### src/rtl/led_frame_scheduler.sv
// Walks every LED of the cube in chain order, feeds GRB words to the serializer, then latches.
// Optional FRAME_AUTO_REFRESH_EN: re-arm the pending flag after each latch gap for continuous refresh.
module led_frame_scheduler #(
  parameter int unsigned NUM_FACES     = 6,
  parameter int unsigned LEDS_PER_FACE = 64,
  parameter int unsigned LATCH_CYCLES  = 2000
) (
  input  logic        clk,
  input  logic        reset,
  input  logic        start,
  input  logic [5:0]  face_mask,
  output logic        pix_req,
  output logic [2:0]  pix_face,
  output logic [5:0]  pix_index,
  input  logic [23:0] pix_data,
  output logic        ser_valid,
  output logic [23:0] ser_data,
  input  logic        ser_ready,
  input  logic        ser_idle,
  output logic        busy,
  output logic        frame_done
);

  localparam int unsigned LatchW = $clog2(LATCH_CYCLES + 1);
  localparam logic [2:0] LastFace = 3'(NUM_FACES - 1);
  localparam logic [5:0] LastLed = 6'(LEDS_PER_FACE - 1);
  localparam logic [LatchW-1:0] LatchLast = LatchW'(LATCH_CYCLES - 1);
  localparam logic [LatchW-1:0] LatchPenult = LatchW'(LATCH_CYCLES - 2);
  localparam logic LatchOne = (LATCH_CYCLES == 1);

`ifdef FRAME_AUTO_REFRESH_EN
  localparam logic AutoRefresh = 1'b1;
`else
  localparam logic AutoRefresh = 1'b0;
`endif

  typedef enum logic [2:0] {
    StIdle, StFetch, StWait, StSend, StNext, StDrain, StLatch
  } state_e;

  state_e            r_state;
  logic [5:0]        r_mask;
  logic [2:0]        r_face;
  logic [5:0]        r_led;
  logic [23:0]       r_hold;
  logic [LatchW-1:0] r_latch;
  logic              r_pending;
  logic              r_pix_req;
  logic              r_ser_valid;
  logic              r_busy;
  logic              r_frame_done;

  logic [2:0] w_next_face;
  logic       w_cur_en;

  assign w_next_face = r_face + 3'd1;
  assign w_cur_en    = r_mask[r_face];

  assign pix_req    = r_pix_req;
  assign pix_face   = r_face;
  assign pix_index  = r_led;
  assign ser_valid  = r_ser_valid;
  assign ser_data   = r_hold;
  assign busy       = r_busy;
  assign frame_done = r_frame_done;

  // Outputs are registered from the next state, so pix_req rises together with FETCH.
  always_ff @(posedge clk or posedge reset) begin
    if (reset) begin
      r_state      <= StIdle;
      r_mask       <= '0;
      r_face       <= '0;
      r_led        <= '0;
      r_hold       <= '0;
      r_latch      <= '0;
      r_pending    <= 1'b0;
      r_pix_req    <= 1'b0;
      r_ser_valid  <= 1'b0;
      r_busy       <= 1'b0;
      r_frame_done <= 1'b0;
    end else begin
      if (start && (r_state != StIdle)) r_pending <= 1'b1;
      case (r_state)
        StIdle: begin
          if (start || r_pending) begin
            r_state   <= StFetch;
            r_mask    <= face_mask;
            r_face    <= '0;
            r_led     <= '0;
            r_pending <= 1'b0;
            r_pix_req <= face_mask[0];
            r_busy    <= 1'b1;
          end
        end
        StFetch: begin
          r_pix_req <= 1'b0;
          r_state   <= StWait;
        end
        StWait: begin
          r_hold      <= w_cur_en ? pix_data : 24'h0;
          r_ser_valid <= 1'b1;
          r_state     <= StSend;
        end
        StSend: begin
          if (ser_ready) begin
            r_ser_valid <= 1'b0;
            r_state     <= StNext;
          end
        end
        StNext: begin
          if (r_led == LastLed) begin
            r_led <= '0;
            if (r_face == LastFace) begin
              r_state <= StDrain;
            end else begin
              r_face    <= w_next_face;
              r_pix_req <= r_mask[w_next_face];
              r_state   <= StFetch;
            end
          end else begin
            r_led     <= r_led + 6'd1;
            r_pix_req <= w_cur_en;
            r_state   <= StFetch;
          end
        end
        StDrain: begin
          if (ser_idle) begin
            r_latch      <= '0;
            r_frame_done <= LatchOne;
            r_state      <= StLatch;
          end
        end
        StLatch: begin
          // frame_done is raised one count early so it lands on the final latch cycle.
          if (r_latch == LatchLast) begin
            r_frame_done <= 1'b0;
            r_busy       <= 1'b0;
            r_state      <= StIdle;
            if (AutoRefresh) r_pending <= 1'b1;
          end else begin
            r_latch      <= r_latch + LatchW'(1);
            r_frame_done <= (r_latch == LatchPenult);
          end
        end
        default: r_state <= StIdle;
      endcase
    end
  end

endmodule

### config.mk
export PLATFORM = asap7
export DESIGN_NAME = led_frame_scheduler
export DESIGN_NICKNAME = d
export VERILOG_FILES = /design/src/rtl/led_frame_scheduler.sv
export SDC_FILE = /design/constraint.sdc
export NUM_CORES = 1
export LEC_CHECK = 0
export BUFFER_PORTS_ARGS = -buffer_cell BUFx2_ASAP7_75t_R
export CAP_MARGIN = 20
export CORE_MARGIN = 1
export CORE_UTILIZATION = 41
export CORNER = BC
export DETAILED_ROUTE_END_ITERATION = 16
export PLACE_DENSITY = 0.72
export SLEW_MARGIN = 20
export SYNTH_ARGS = -nofsm -noshare
export SYNTH_HDL_FRONTEND = slang
export SYNTH_SLANG_ARGS = --single-unit
### constraint.sdc
# times in ps, capacitances in fF
create_clock -name clk -period 187 [get_ports clk]
set_input_delay 28.05 -clock clk [delete_from_list [all_inputs] [get_ports clk]]
set_output_delay 28.05 -clock clk [all_outputs]
set_load 2 [all_outputs]
# --- Word-level counts from Yosys, hierarchy flattened ---
# Index checks and enable logic that the tools add are counted.
classes:
  n_addsub: 3
  magnitude_cmp: 2
  n_eq_ne: 18
  muxes: 37
  reduce_logical: 18
ops:
  columns: ["op", "count"]
  rows:
  - ["2-to-1 mux 3 bit", 9]
  - ["2-to-1 mux 24 bit", 1]
  - ["== test 11 bit, second input constant", 2]
  - ["2-to-1 mux 11 bit", 2]
  - ["case mux 11 bit (2 select lines)", 1]
  - ["case mux 3 bit (7 select lines)", 1]
  - ["!= test 2 bit, second input constant", 7]
  - ["2-to-1 mux 1 bit", 13]
  - ["== test 3 bit, second input constant", 4]
  - ["2-to-1 mux 6 bit", 2]
  - ["case mux 6 bit (2 select lines)", 1]
  - ["adder 11 x 1 -> 11 bit, second input constant", 1]
  - ["AND reduction 3 bit", 3]
  - ["< comparator 3 x 4 -> 1 bit, second input constant", 2]
  - ["AND reduction 2 bit", 4]
  - ["AND reduction 4 bit", 2]
  - ["nonzero test 2 bit", 4]
  - ["adder 6 x 1 -> 6 bit, second input constant", 1]
  - ["binary-select mux 1 bit (select 3 bit)", 2]
  - ["== test 3 x 2 -> 1 bit, second input constant", 2]
  - ["== test 6 bit, second input constant", 1]
  - ["case mux 1 bit (2 select lines)", 3]
  - ["case mux 3 bit (2 select lines)", 1]
  - ["nonzero test 3 bit", 2]
  - ["other kinds (7)", 7]
totals:
  ff_bits: 58
  in_bits: 35
  word_cells: 89

# --- Longest topological paths before layout ---
# Gate-level depths: netlist of run 1.
logic_depth:
  ltp_word: 6
  depth_mapped: 7

# --- Worst setup path before layout of run 1 ---
# No wires, ideal clock.
synth_path:
  kind: "register to register"
  start: "register r_led[0], in the netlist pix_index[0]"
  end: "register r_state[2]"
  setup_time_ps: 14.5
  t_arrival_ps: 186.8
  setup_slack_ps: -14.3
  path_stages_with_launch: 7
  period_less_slack_ps: 201.3
  cell_sequence: "DFFASRHQNx1 OR2x6 OR5x1 BUFx3 OR5x1 AOI211x1 OR3x2"
synth_via:
  elab_chain_cells: 3
synth_lines:
  columns: ["item", "line_no", "text"]
  rows:
  - ["start, declared", "44", "logic [5:0] r_led;"]
  - ["start signal, assigned", "121", "r_led <= r_led + 6'd1;"]
  - ["== test 6 bit", "111", "if (r_led == LastLed) begin"]
  - ["2-to-1 mux 3 bit", "111", null]
  - ["case mux 3 bit (7 select lines)", "83", "case (r_state)"]
  - ["end signal, assigned", "86", "r_state <= StFetch;"]
  - ["end signal, assigned", "114", "r_state <= StDrain;"]
  - ["end signal, assigned", "118", "r_state <= StFetch;"]
  - ["end, declared", "41", "state_e r_state;"]
# Every way passes these cells.
# A chain may end at the register's enable or synchronous reset.

# --- Worst setup path after layout of run 1 ---
layout_path:
  start: "register r_face[1], in the netlist pix_face[1]"
  end: "register r_hold[6], in the netlist ser_data[6]"
layout_via:
  elab_chain_cells: 3
layout_lines:
  columns: ["item", "line_no", "text"]
  rows:
  - ["start, declared", "43", "logic [2:0] r_face;"]
  - ["start signal, assigned", "116", "r_face <= w_next_face;"]
  - ["binary-select mux 1 bit (select 3 bit)", "57", "assign w_cur_en = r_mask[r_face];"]
  - ["2-to-1 mux 1 bit (not written as such)", "57", null]
  - ["2-to-1 mux 24 bit", "100", "r_hold <= w_cur_en ? pix_data : 24'h0;"]
  - ["end signal, assigned", "100", null]
  - ["end, declared", "45", "logic [23:0] r_hold;"]
# Every way passes these cells. The select of a mux whose other input is x is not followed.

==> results of run 1 <==
[what timing repair did]
action / in CTS / in global routing
setup buffers: 7 / 2
cloned: 2 / 1
setup endpoints to repair: 34 / 41
pin swaps: 22 / 26
endpoints found under the hold margin: 31 / 7
hold buffers: 31 / 4
gates resized for setup: 6 / 13
[registers in the layout (all words and copies together) (netlist names), 3 cells and up]
name	count
ser_data	24
pix_face	3
r_state	3
pix_index	6
r_mask	6
r_latch	11
[tightest hold or removal path: cells and delay by family]
family / cells / cell delay [ps]
AOI/OAI and AO/OA: 1 / 13
buffers and inverters: 2 / 22
[logic make-up after synthesis]
family / after synthesis / synth area share, %
xor gates and xnor gates: 2 / 0.7011
other: 1 / 0.09560
and+or+nand+nor: 92 / 19.79
AOI/OAI and AO/OA: 86 / 22.18
DFF: 58 / 48.06
buffers and inverters: 75 / 9.178
[through the flow]
stage / power, mW / std cells / cell area, um^2
2_1_floorplan: 1.596 / 371 / 48.30
3_3_place_gp: 1.907 / 548 / 58.38
3_5_place_dp: 1.921 / 548 / 58.38
4_1_cts: 2.275 / 604 / 62.97
5_1_grt: 2.401 / 610 / 63.92
6_report: 2.317 / 610 / 63.92
[cell type report]
cell class                 instances  share of cell area [%]
clock buffer                      11                   1.505
clock inverter                     5                  0.6843
tap                               76                   3.467
tie                               58                   3.969
sequential                        58                   34.40
timing repair buffer             161                   20.19
multi-input combinational        183                   31.68
inverter                          58                   4.106
[power by group through the flow]
| stage | clock [mW] | combinational [mW] | sequential (mW) |
|---|---|---|---|
| after floorplan | 0 | 0.812 | 0.784 |
| after CTS | 0.319 | 1.19 | 0.770 |
| after detailed placement | 0 | 1.14 | 0.784 |
| final | 0.315 | 1.23 | 0.770 |
| after global routing | 0.334 | 1.29 | 0.780 |
| after global placement | 0 | 1.13 | 0.781 |
[layer usage]
metal / wire length (um) / vias up / GRT usage, % / part of all wire, %
M3: 468 / 219 / 14.86 / 47
M7: 0 / - / 0 / 0
M5: 24 / 0 / 2.417 / 2.4
M1: - / 1460 / - / -
M4: 101 / 31 / 2.071 / 10
M2: 412 / 2048 / 18.88 / 41
M6: 0 / 0 / 0 / 0
[placed cells by master (no fill, tap or decap), types with 2 or more instances in the layout]
master | synthesis | layout
INVx1 | 55 | 53
OR4x1 | 5 | 5
BUFx6f | 3 | 6
INVx2 | 3 | 4
AND2x2 | 5 | 5
AO22x1 | 24 | 13
NAND2x1 | 18 | 18
AOI211x1 | 2 | 2
NOR2x1 | 8 | 8
INVx5 | 0 | 2
TIEHIx1 | 1 | 58
AO21x2 | 1 | 2
AO31x2 | 2 | 2
AO21x1 | 16 | 15
OR3x2 | 2 | 3
OA211x2 | 6 | 9
OR5x1 | 6 | 6
INVx3 | 0 | 3
NAND3x1 | 3 | 3
OR3x4 | 2 | 2
AND4x1 | 6 | 6
BUFx2 | 7 | 115
AND5x1 | 3 | 2
OAI21x1 | 7 | 7
AO22x2 | 0 | 11
OR4x2 | 2 | 2
OA21x2 | 18 | 18
DFFASRHQNx1 | 58 | 58
XNOR2x2 | 2 | 2
AND3x1 | 13 | 12
OR3x1 | 11 | 10
BUFx3 | 5 | 50
OR2x2 | 5 | 5
AOI21x1 | 6 | 6
[worst max-delay path by stage]
stage,startpoint,to,cells after the start
after floorplan,pix_index[0]$_DFFE_PP0P_,r_state[2]$_DFFE_PP0P_,6
after global placement,pix_face[1]$_DFFE_PP0P_,ser_data[23]$_DFFE_PP0P_,5
after detailed placement,pix_face[1]$_DFFE_PP0P_,ser_data[23]$_DFFE_PP0P_,5
after CTS,pix_face[1]$_DFFE_PP0P_,ser_data[5]$_DFFE_PP0P_,5
after global routing,pix_face[1]$_DFFE_PP0P_,ser_data[6]$_DFFE_PP0P_,5
final,pix_face[1]$_DFFE_PP0P_,ser_data[6]$_DFFE_PP0P_,5
==> metrics.md, run 1 <==
| Metric | Value |
|---|---|
| Run status | finished, violations left |
| Violated checks | negative setup slack |
| Hold Startpoint | pix_data[10] |
| Most used cell, CP | OA211x2 |
| Reg2Reg Depth | 5 |
| RR Endpoint | ser_data[6]$_DFFE_PP0P_ |
| Area of the die | 157.8 um^2 |
| Ratio of cells with drive above 1 in the final layout | 46.63% |
| Psw | slightly below 900 uW |
| Critical Path AT | 230 ps |
| WHS Path Cells | 3 |
| WP buf/inv | 0 |
| Cell with the most instances after synthesis | DFFASRHQNx1 |
| Leak | 33.67 nW |
| Max_cap viols | 0 |
| Critical-path top delay cell | DFFASRHQNx1 |
| IO Port Bufs | 71 |
| Vias in the first global route | 3497 |
| Total core area | 108.0 um^2 |
| Startpoint types | flip-flop |
| # H-tree levels | 3 |
| Num Clock Sinks | 58 |
| CP delay by family, top | compound AO/OA/AOI/OAI gates |
| Wire per inst | 1.649 um |
| DR pass1 iterations | 2 |
| Post-synthesis cell count | 314 |
| Synth warnings | 1 |
| Post-synthesis sequential area ratio | 48.06% |
| Max stage delay on crit path | between 60 and 70 ps |
| Diodes inserted | 0 |
| Fin crit share | 101.7% |
| # setup viols final | 9 |
| Tmin final | around 190 ps |
| Power Density | 36260 mW/mm^2 |
| Fin. Hold Viols | 0 |
| Maximum vdd drop | roughly 13 mV |
| Gate power share | between 50% and 60% |
| Largest net degree at the start of global routing | 59 |
| Hpwl dp | 698 um |
| Total global-route track usage | 7.775% |
| Post-DR vias/cell | ~6.2 |
| Routed Antenna Nets | 0 |
| DR vias | 3758 |
| Multi-input combinational cell area | between 20 and 25 um^2 |
| Async set or reset register ratio after synthesis | 100.0% |
| Post-synth cell types | 40 |
| Worst Setup Path Type | reg -> reg |
| Top-area cell type share of the netlist area | between 40% and 50% |
| Slew margin rel. | between 70% and 80% |
| Worst-Skew Late Latency | 46 ps |
| Max clock buf depth | 2 |
| Std cell rows | 38 |
| Fmax | 5259 MHz |
| Worst reg2reg path startpoint | pix_face[1]$_DFFE_PP0P_ |
| Flop pwr share | 33.2% |
| Min-delay worst type | in -> reg |
| Fillers | between 500 and 600 |
| Worst R2R Setup Slack | -3 ps |
| GPL Wtd Cong | 0.5315 |
| CTS tree | built |
| Synth Flop Type | DFFASRHQNx1 |
| Reg clk slew, reported paths | between 20 and 30 ps |
| Largest cells by area after synthesis | DFFASRHQNx1 48%, AO22x1 6.9%, INVx1 5.3% |
| Yosys reg bits | 58 |
| I/O pins | 72 |
| Sw Share | just under 40% |
| Worst-path cell chain | NAND2x1, OA211x2, OR3x2, OA211x2, AO22x1 |
| CP max FO | 7 |
| Clock power frac | 13.6% |
| Layout area overhead | 39.71% |
| Worst hold endpoint | ser_data[10]$_DFFE_PP0P_ |
| First-pass GRT wire length | roughly 1.7 mm |
| # DRC | 0 |
| Max-slew violation count | 0 |
| Die Span Y | 12.56 um |
| Hold_ws | between 3 and 4 ps |
| Cell internal pwr | roughly 1.4 mW |
| Place WS | -9.598 ps |
| CP required | about 230 ps |
| Worst slew pin tran | 84.15 ps |
| Unrepaired setup endpoints after global routing | yes |
| Largest area contributor in the netlist | DFFASRHQNx1 |
| Synthesized area per cell | 0.1457 um^2 |
| Setup_tns | -20.68 ps |
| Final core utilization | around three fifths |
| Initial Util | 42.35% |
| Clock buffer count from CTS | 9 |
| Register Area | around 22 um^2 |
| Cell Area, Synth | 45.75 um^2 |
| Total Wirelength | 1.006 mm |
| Overflow left after global routing | 0 |
| Die W | 12.56 um |
| Final Worst Setup Slack | -3.155 ps |
| Clock skew | 5.975 ps |
| Root Buffer | BUFx2 |
| Crit. End Element | flip-flop |
| Number of DRC markers in iteration 0 | 43 |
| Synth top cells by count | 58 x DFFASRHQNx1, 55 x INVx1, 24 x AO22x1 |
| Final #Nets | around 560 |
No activity file was read; power rests on OpenSTA's default activity.
==> inputs of run 2 (changes only) <==
--- a/config.mk
+++ b/config.mk
@@ -7,11 +7,12 @@
 export LEC_CHECK = 0
 export BUFFER_PORTS_ARGS = -buffer_cell BUFx2_ASAP7_75t_R
 export CAP_MARGIN = 20
+export CORE_ASPECT_RATIO = 1.4
 export CORE_MARGIN = 1
-export CORE_UTILIZATION = 41
+export CORE_UTILIZATION = 55
 export CORNER = BC
 export DETAILED_ROUTE_END_ITERATION = 16
-export PLACE_DENSITY = 0.72
+export PLACE_DENSITY = 0.87
 export SLEW_MARGIN = 20
 export SYNTH_ARGS = -nofsm -noshare
 export SYNTH_HDL_FRONTEND = slang
==> constraint.sdc (replaced) <==
# times in ps, capacitances in fF
create_clock -name clk -period 190 [get_ports clk]
set_input_delay 28.5 -clock clk [delete_from_list [all_inputs] [get_ports clk]]
set_output_delay 28.5 -clock clk [all_outputs]
set_load 2 [all_outputs]
==> metrics.md, run 2 (synthesized netlist as in run 1, its figures left out) <==
| Metric | Value |
|---|---|
| Run status | finished, violations left |
| Violated checks | negative setup slack |
| Fin crit share | 102.0% (+0.34 points) |
| Commonest non-fill, non-tap cell in the layout | BUFx2 |
| First-pass GRT wire length | 1.755 mm (+5.9%) |
| Overflow left after global routing | 0 (unchanged) |
| Fin. Hold Viols | 0 (unchanged) |
| Initial Util | 56.66% (+14 points) |
| # setup viols final | 5 (-4) |
| Largest net degree at the start of global routing | 26 (-56%) |
| Register Area | 21.99 um^2 (unchanged) |
| Multi-input combinational cell area | 20.05 um^2 (-1.0%) |
| Final cell count without fillers | 602 (-1.3%) |
| Tmin final | 193.8 ps (+3.687 ps) |
| GPL Wtd Cong | 0.5438 (+2.3%) |
| Total Wirelength | 1.119 mm (+11%) |
| Worst-Skew Late Latency | 46 ps (about the same) |
| Root Buffer | BUFx2 |
| Total global-route track usage | 10.98% (+3.2 points) |
| Min-delay worst type | in -> async |
| Critical Path AT | 235 ps (+5 ps) |
| Fillers | 340 (-37%) |
| # DRC | 0 (unchanged) |
| Startpoint types | flip-flop |
| Std cell rows | 39 (+2.6%) |
| Worst-path cell chain | OR2x6, OR5x1, BUFx3, OR3x4, AO21x1, OA21x2 |
| CP max FO | 4 (-3) |
| Power Density | 36250 mW/mm^2 (about the same) |
| IO Port Bufs | 71 (unchanged) |
| Total core area | 80.74 um^2 (-25%) |
| Max-slew violation count | 0 (unchanged) |
| WP buf/inv | 1 (+1) |
| Dpl cells | 545 (-0.55%) |
| Fmax | 5159 MHz (-1.9%) |
| Max reg flops | 24 (unchanged) |
| Slew margin rel. | 67.94% (-5.8 points) |
| Post-route cell area | 62.99 um^2 (-1.5%) |
| # H-tree levels | 3 (unchanged) |
| Crit. End Element | flip-flop |
| Hold_ws | 1.599 ps (-1.546 ps) |
| DR pass1 iterations | 4 (+2) |
| Clock skew | 4.300 ps (-1.675 ps) |
| Critical-path top delay cell | DFFASRHQNx1 |
| Diodes inserted | 0 (unchanged) |
| Wire per inst | 1.859 um (+13%) |
| Routed Antenna Nets | 0 (unchanged) |
| Max clock buf depth | 2 (unchanged) |
| Reg clk slew, reported paths | 24 ps (-2 ps) |
| Ratio of cells with drive above 1 in the final layout | 45.23% (-1.4 points) |
| Worst R2R Setup Slack | -4 ps (about the same) |
| Num Clock Sinks | 58 (unchanged) |
| CP required | 231 ps (+4 ps) |
| Max_cap viols | 0 (unchanged) |
| Worst slew pin tran | 102.6 ps (+18.45 ps) |
| CTS tree | built |
| Vias in the first global route | 3639 (+4.1%) |
| Final #Nets | 554 (-1.8%) |
| Area of the die | 124.2 um^2 (-21%) |
| I/O pins | 72 (unchanged) |
| Number of DRC markers in iteration 0 | 109 (+150%) |
| Layout area overhead | 37.67% |
| DR vias | 3996 (+6.3%) |
| Die W | 9.708 um (-23%) |
| Hpwl dp | 720.5 um (+3.2%) |
| Post-DR vias/cell | 6.638 (+7.7%) |
| Final Worst Setup Slack | -3.843 ps (-0.6875 ps) |
| Worst Setup Path Type | reg -> reg |
| Max stage delay on crit path | 48 ps (-13 ps) |
| Place WS | -4.035 ps (+5.563 ps) |
| CP delay by family, top | simple AND/OR/NAND/NOR gates |
| Unrepaired setup endpoints after global routing | yes |
| Leak | 32.54 nW (-3.4%) |
| Maximum vdd drop | 8.059 mV (-38%) |
| Die Span Y | 12.79 um (+1.8%) |
| Commonest cells after routing, fill and taps aside | 111 x BUFx2, 58 x DFFASRHQNx1, 58 x TIEHIx1, 52 x INVx1, 44 x BUFx3 |
| Power Total | 2.283 mW (-1.5%) |
| Area of placed instances | 57.93 um^2 (-0.77%) |
| Clock buffer count from CTS | 9 (unchanged) |
==> run 2: cell count changes in the layout (fill, tap and decap cells not counted), sizes merged <==
cell  previous run  this run
BUF            172       162
==> run 2: final cells by class <==
cell class / instances / area share, %
tie cells: 58 / 4.028
repair buffers: 151 / 19.07
inverters: 58 / 4.190
clock buffers: 11 / 1.690
well taps: 78 / 3.611
flip-flops and latches: 58 / 34.91
clock inverters: 5 / 0.6713
multi-input cells: 183 / 31.83
==> run 2: where the power goes <==
group,internal (mW),switching [mW],total [mW]
combinational,0.598,0.583,1.18
sequential,0.655,0.122,0.777
clock,0.138,0.187,0.325
==> run 2: path summary, 6_finish.rpt <==
check,end,cells after the start,from
hold / removal,ser_data[20]$_DFFE_PP0P_,2,reset
setup reg to reg,pix_face[0]$_DFFE_PP0P_,6,pix_index[1]$_DFFE_PP0P_
setup / recovery,pix_face[0]$_DFFE_PP0P_,6,pix_index[1]$_DFFE_PP0P_
hold reg to reg,busy$_DFFE_PP0P_,1,busy$_DFFE_PP0P_
max in group asynchronous,r_state[2]$_DFFE_PP0P_,3,reset
min in group clk,ser_data[9]$_DFFE_PP0P_,3,pix_data[9]
==> run 2: timing repair <==
item | CTS | global route
endpoints found under the setup margin | 31 | 43
cloned | 2 | 1
resized for setup | 4 | 14
hold buffers | 31 | 1
endpoints found under the hold margin | 31 | 1
pin swaps | 12 | 26
setup buffers | 4 | 2
==> run 2: stage by stage <==
step / TNS, ps / utilization (%)
3_3_place_gp: -11.41 / 71.74
5_1_grt: -56.94 / 78.01
4_1_cts: -6.562 / 77.18
6_report: -12.29 / 78.01
3_5_place_dp: -86.91 / 71.74
2_1_floorplan: 0 / -
==> run 2: worst reg2reg max path: cells and delay by family (launching register included) <==
| kind | cells | stage delay, ps |
|---|---|---|
| AOI/OAI and AO/OA | 2 | 28 |
| buffers and inverters | 1 | 22 |
| DFF | 1 | 48 |
| and+or+nand+nor | 3 | 91 |
==> run 2: routing by layer <==
layer,up-vias,routed length [um],GRT usage (%)
M7,-,0,0
M6,0,0,0
M5,0,36,3.155
M4,48,134,3.299
M3,334,604,24.20
M2,2174,344,22.76
M1,1440,-,-
==> inputs of run 3 (changes only) <==
--- a/config.mk
+++ b/config.mk
@@ -17,3 +17,4 @@
 export SYNTH_ARGS = -nofsm -noshare
 export SYNTH_HDL_FRONTEND = slang
 export SYNTH_SLANG_ARGS = --single-unit
+export TNS_END_PERCENT = 20
==> metrics.md, run 3 (synthesized netlist as in run 1, its figures left out) <==
| Metric | Value |
|---|---|
| Run status | finished, violations left |
| Violated checks | negative setup slack |
| Setup_tns | -11.26 ps (+1.033 ps) |
| M4 wire length | 126 um (-6.0%) |
| Ratio of cells with drive above 1 in the final layout | 44.27% (-0.95 points) |
| Worst Setup Path Type | reg -> reg |
| Maximum vdd drop | 8.783 mV (+9.0%) |
| Post-DR vias/cell | 6.455 (-2.8%) |
| Max reg flops | 24 (unchanged) |
| Unrepaired setup endpoints after global routing | yes |
| # DRC | 0 (unchanged) |
| Max_cap viols | 0 (unchanged) |
| DR vias | 3886 (-2.8%) |
| Hold_ws | 2.741 ps (+1.142 ps) |
| Final #Nets | 554 (unchanged) |
| Routed Antenna Nets | 0 (unchanged) |
| Die W | 9.708 um (unchanged) |
| Vias in the first global route | 3657 (+0.49%) |
| First-pass GRT wire length | 1.747 mm (-0.46%) |
| DR pass1 iterations | 4 (unchanged) |
| Final Worst Setup Slack | -4.485 ps (-0.6419 ps) |
| Min-delay worst type | in -> async |
| Slew margin rel. | 69.06% (+1.1 points) |
| Power Density | 36010 mW/mm^2 (-0.65%) |
| Commonest non-fill, non-tap cell in the layout | BUFx2 |
| Commonest cells after routing, fill and taps aside | 115 x BUFx2, 58 x DFFASRHQNx1, 58 x TIEHIx1, 53 x INVx1, 41 x BUFx3 |
| CTS tree | built |
| # H-tree levels | 3 (unchanged) |
| Fmax | 5142 MHz (-0.33%) |
| Total core area | 80.74 um^2 (unchanged) |
| Fin. Hold Viols | 0 (unchanged) |
| Crit. End Element | flip-flop |
| Hpwl dp | 720.5 um (unchanged) |
| Reg clk slew, reported paths | 24 ps (about the same) |
| Max clock buf depth | 2 (unchanged) |
| Tmin final | 194.5 ps (+0.6419 ps) |
| Clock buffer count from CTS | 9 (unchanged) |
| Root Buffer | BUFx2 |
| Startpoint types | flip-flop |
| M2 WL | 360 um (+4.7%) |
| Worst-Skew Late Latency | 46 ps (about the same) |
| Number of DRC markers in iteration 0 | 90 (-17%) |
| Clock skew | 4.221 ps (-0.07897 ps) |
| Worst slew pin tran | 98.99 ps (-3.609 ps) |
| GPL Wtd Cong | 0.5438 (unchanged) |
| Area of the die | 124.2 um^2 (unchanged) |
| Final cell count without fillers | 602 (unchanged) |
| Dpl cells | 545 (unchanged) |
| Final core utilization | 77.77% (-0.23 points) |
| CP required | 231 ps (about the same) |
| Wire per inst | 1.854 um (-0.27%) |
| Die Span Y | 12.79 um (unchanged) |
| Leak | 31.95 nW (-1.8%) |
| Total global-route track usage | 10.93% (-0.045 points) |
| Layout area overhead | 37.25% |
| # setup viols final | 5 (unchanged) |
| Initial Util | 56.66% (unchanged) |
| Fin crit share | 102.4% (+0.34 points) |
| Critical Path AT | 236 ps (about the same) |
| Overflow left after global routing | 0 (unchanged) |
| IO Port Bufs | 71 (unchanged) |
| CP max FO | 5 (+1) |
| Place WS | -4.035 ps (unchanged) |
| Routed M3 length | 594 um (-1.7%) |
| Num Clock Sinks | 58 (unchanged) |
| Largest net degree at the start of global routing | 26 (unchanged) |
| Diodes inserted | 0 (unchanged) |
| Std cell rows | 39 (unchanged) |
| I/O pins | 72 (unchanged) |
| Max-slew violation count | 0 (unchanged) |
| Total Wirelength | 1.116 mm (-0.27%) |
==> run 3: final cells by class <==
type,count,area [um^2]
clock inverter,5,0.4228
clock buffer,11,1.064
tap,78,2.274
fill,331,17.95
sequential,58,21.99
timing repair buffer,151,11.90
multi-input combinational,183,19.99
inverter,58,2.624
tie,58,2.537
==> run 3: worst paths after layout <==
check	startpoint	endpoint	slack [ps]	cells past startpoint
worst max-delay path	r_latch[8]$_DFFE_PP0P_	r_state[1]$_DFFE_PP0P_	-4	5
worst min register to register	busy$_DFFE_PP0P_	busy$_DFFE_PP0P_	39	1
max in group asynchronous	reset	r_state[2]$_DFFE_PP0P_	127	3
worst max register to register	r_latch[8]$_DFFE_PP0P_	r_state[1]$_DFFE_PP0P_	-4	5
worst min-delay path	reset	pix_index[3]$_DFFE_PP0P_	3	2
min in group clk	pix_data[18]	ser_data[18]$_DFFE_PP0P_	3	3
==> run 3: routing by layer <==
| layer | share of wire, % | GRT usage (%) |
|---|---|---|
| M6 | 0 | 0 |
| M2 | 32 | 22.98 |
| M7 | 0 | 0 |
| M4 | 11 | 3.075 |
| M5 | 3.0 | 3.458 |
| M3 | 53 | 23.78 |
==> run 3: power breakdown <==
group | internal [mW] | switching, mW | leakage [nW] | total [mW]
clock | 0.138 | 0.189 | 1.08 | 0.327
combinational | 0.579 | 0.578 | 24.4 | 1.16
sequential | 0.655 | 0.122 | 6.43 | 0.777
total | 1.37 | 0.889 | 31.9 | 2.26
==> run 3: metrics by stage <==
step	power, mW	instance area [um^2]
6_report	2.261	62.80
5_1_grt	2.331	62.80
4_1_cts	2.213	61.95
3_5_place_dp	1.867	57.93
3_3_place_gp	1.844	57.93
2_1_floorplan	1.569	48.25
==> run 3: timing repair <==
action,in CTS,in global routing
hold buffers,31,5
gates resized for setup,3,10
setup buffers,0,2
gates cloned,2,1
setup endpoints to repair,31,40
pin swaps,7,17
endpoints found under the hold margin,31,5
==> run 3: worst max-delay path: stages (launching register included) <==
cell and delay (ps):
DFFASRHQNx1 47, OR4x1 35, OR4x1 38, OA21x2 25, OR4x1 22, AO32x1 22
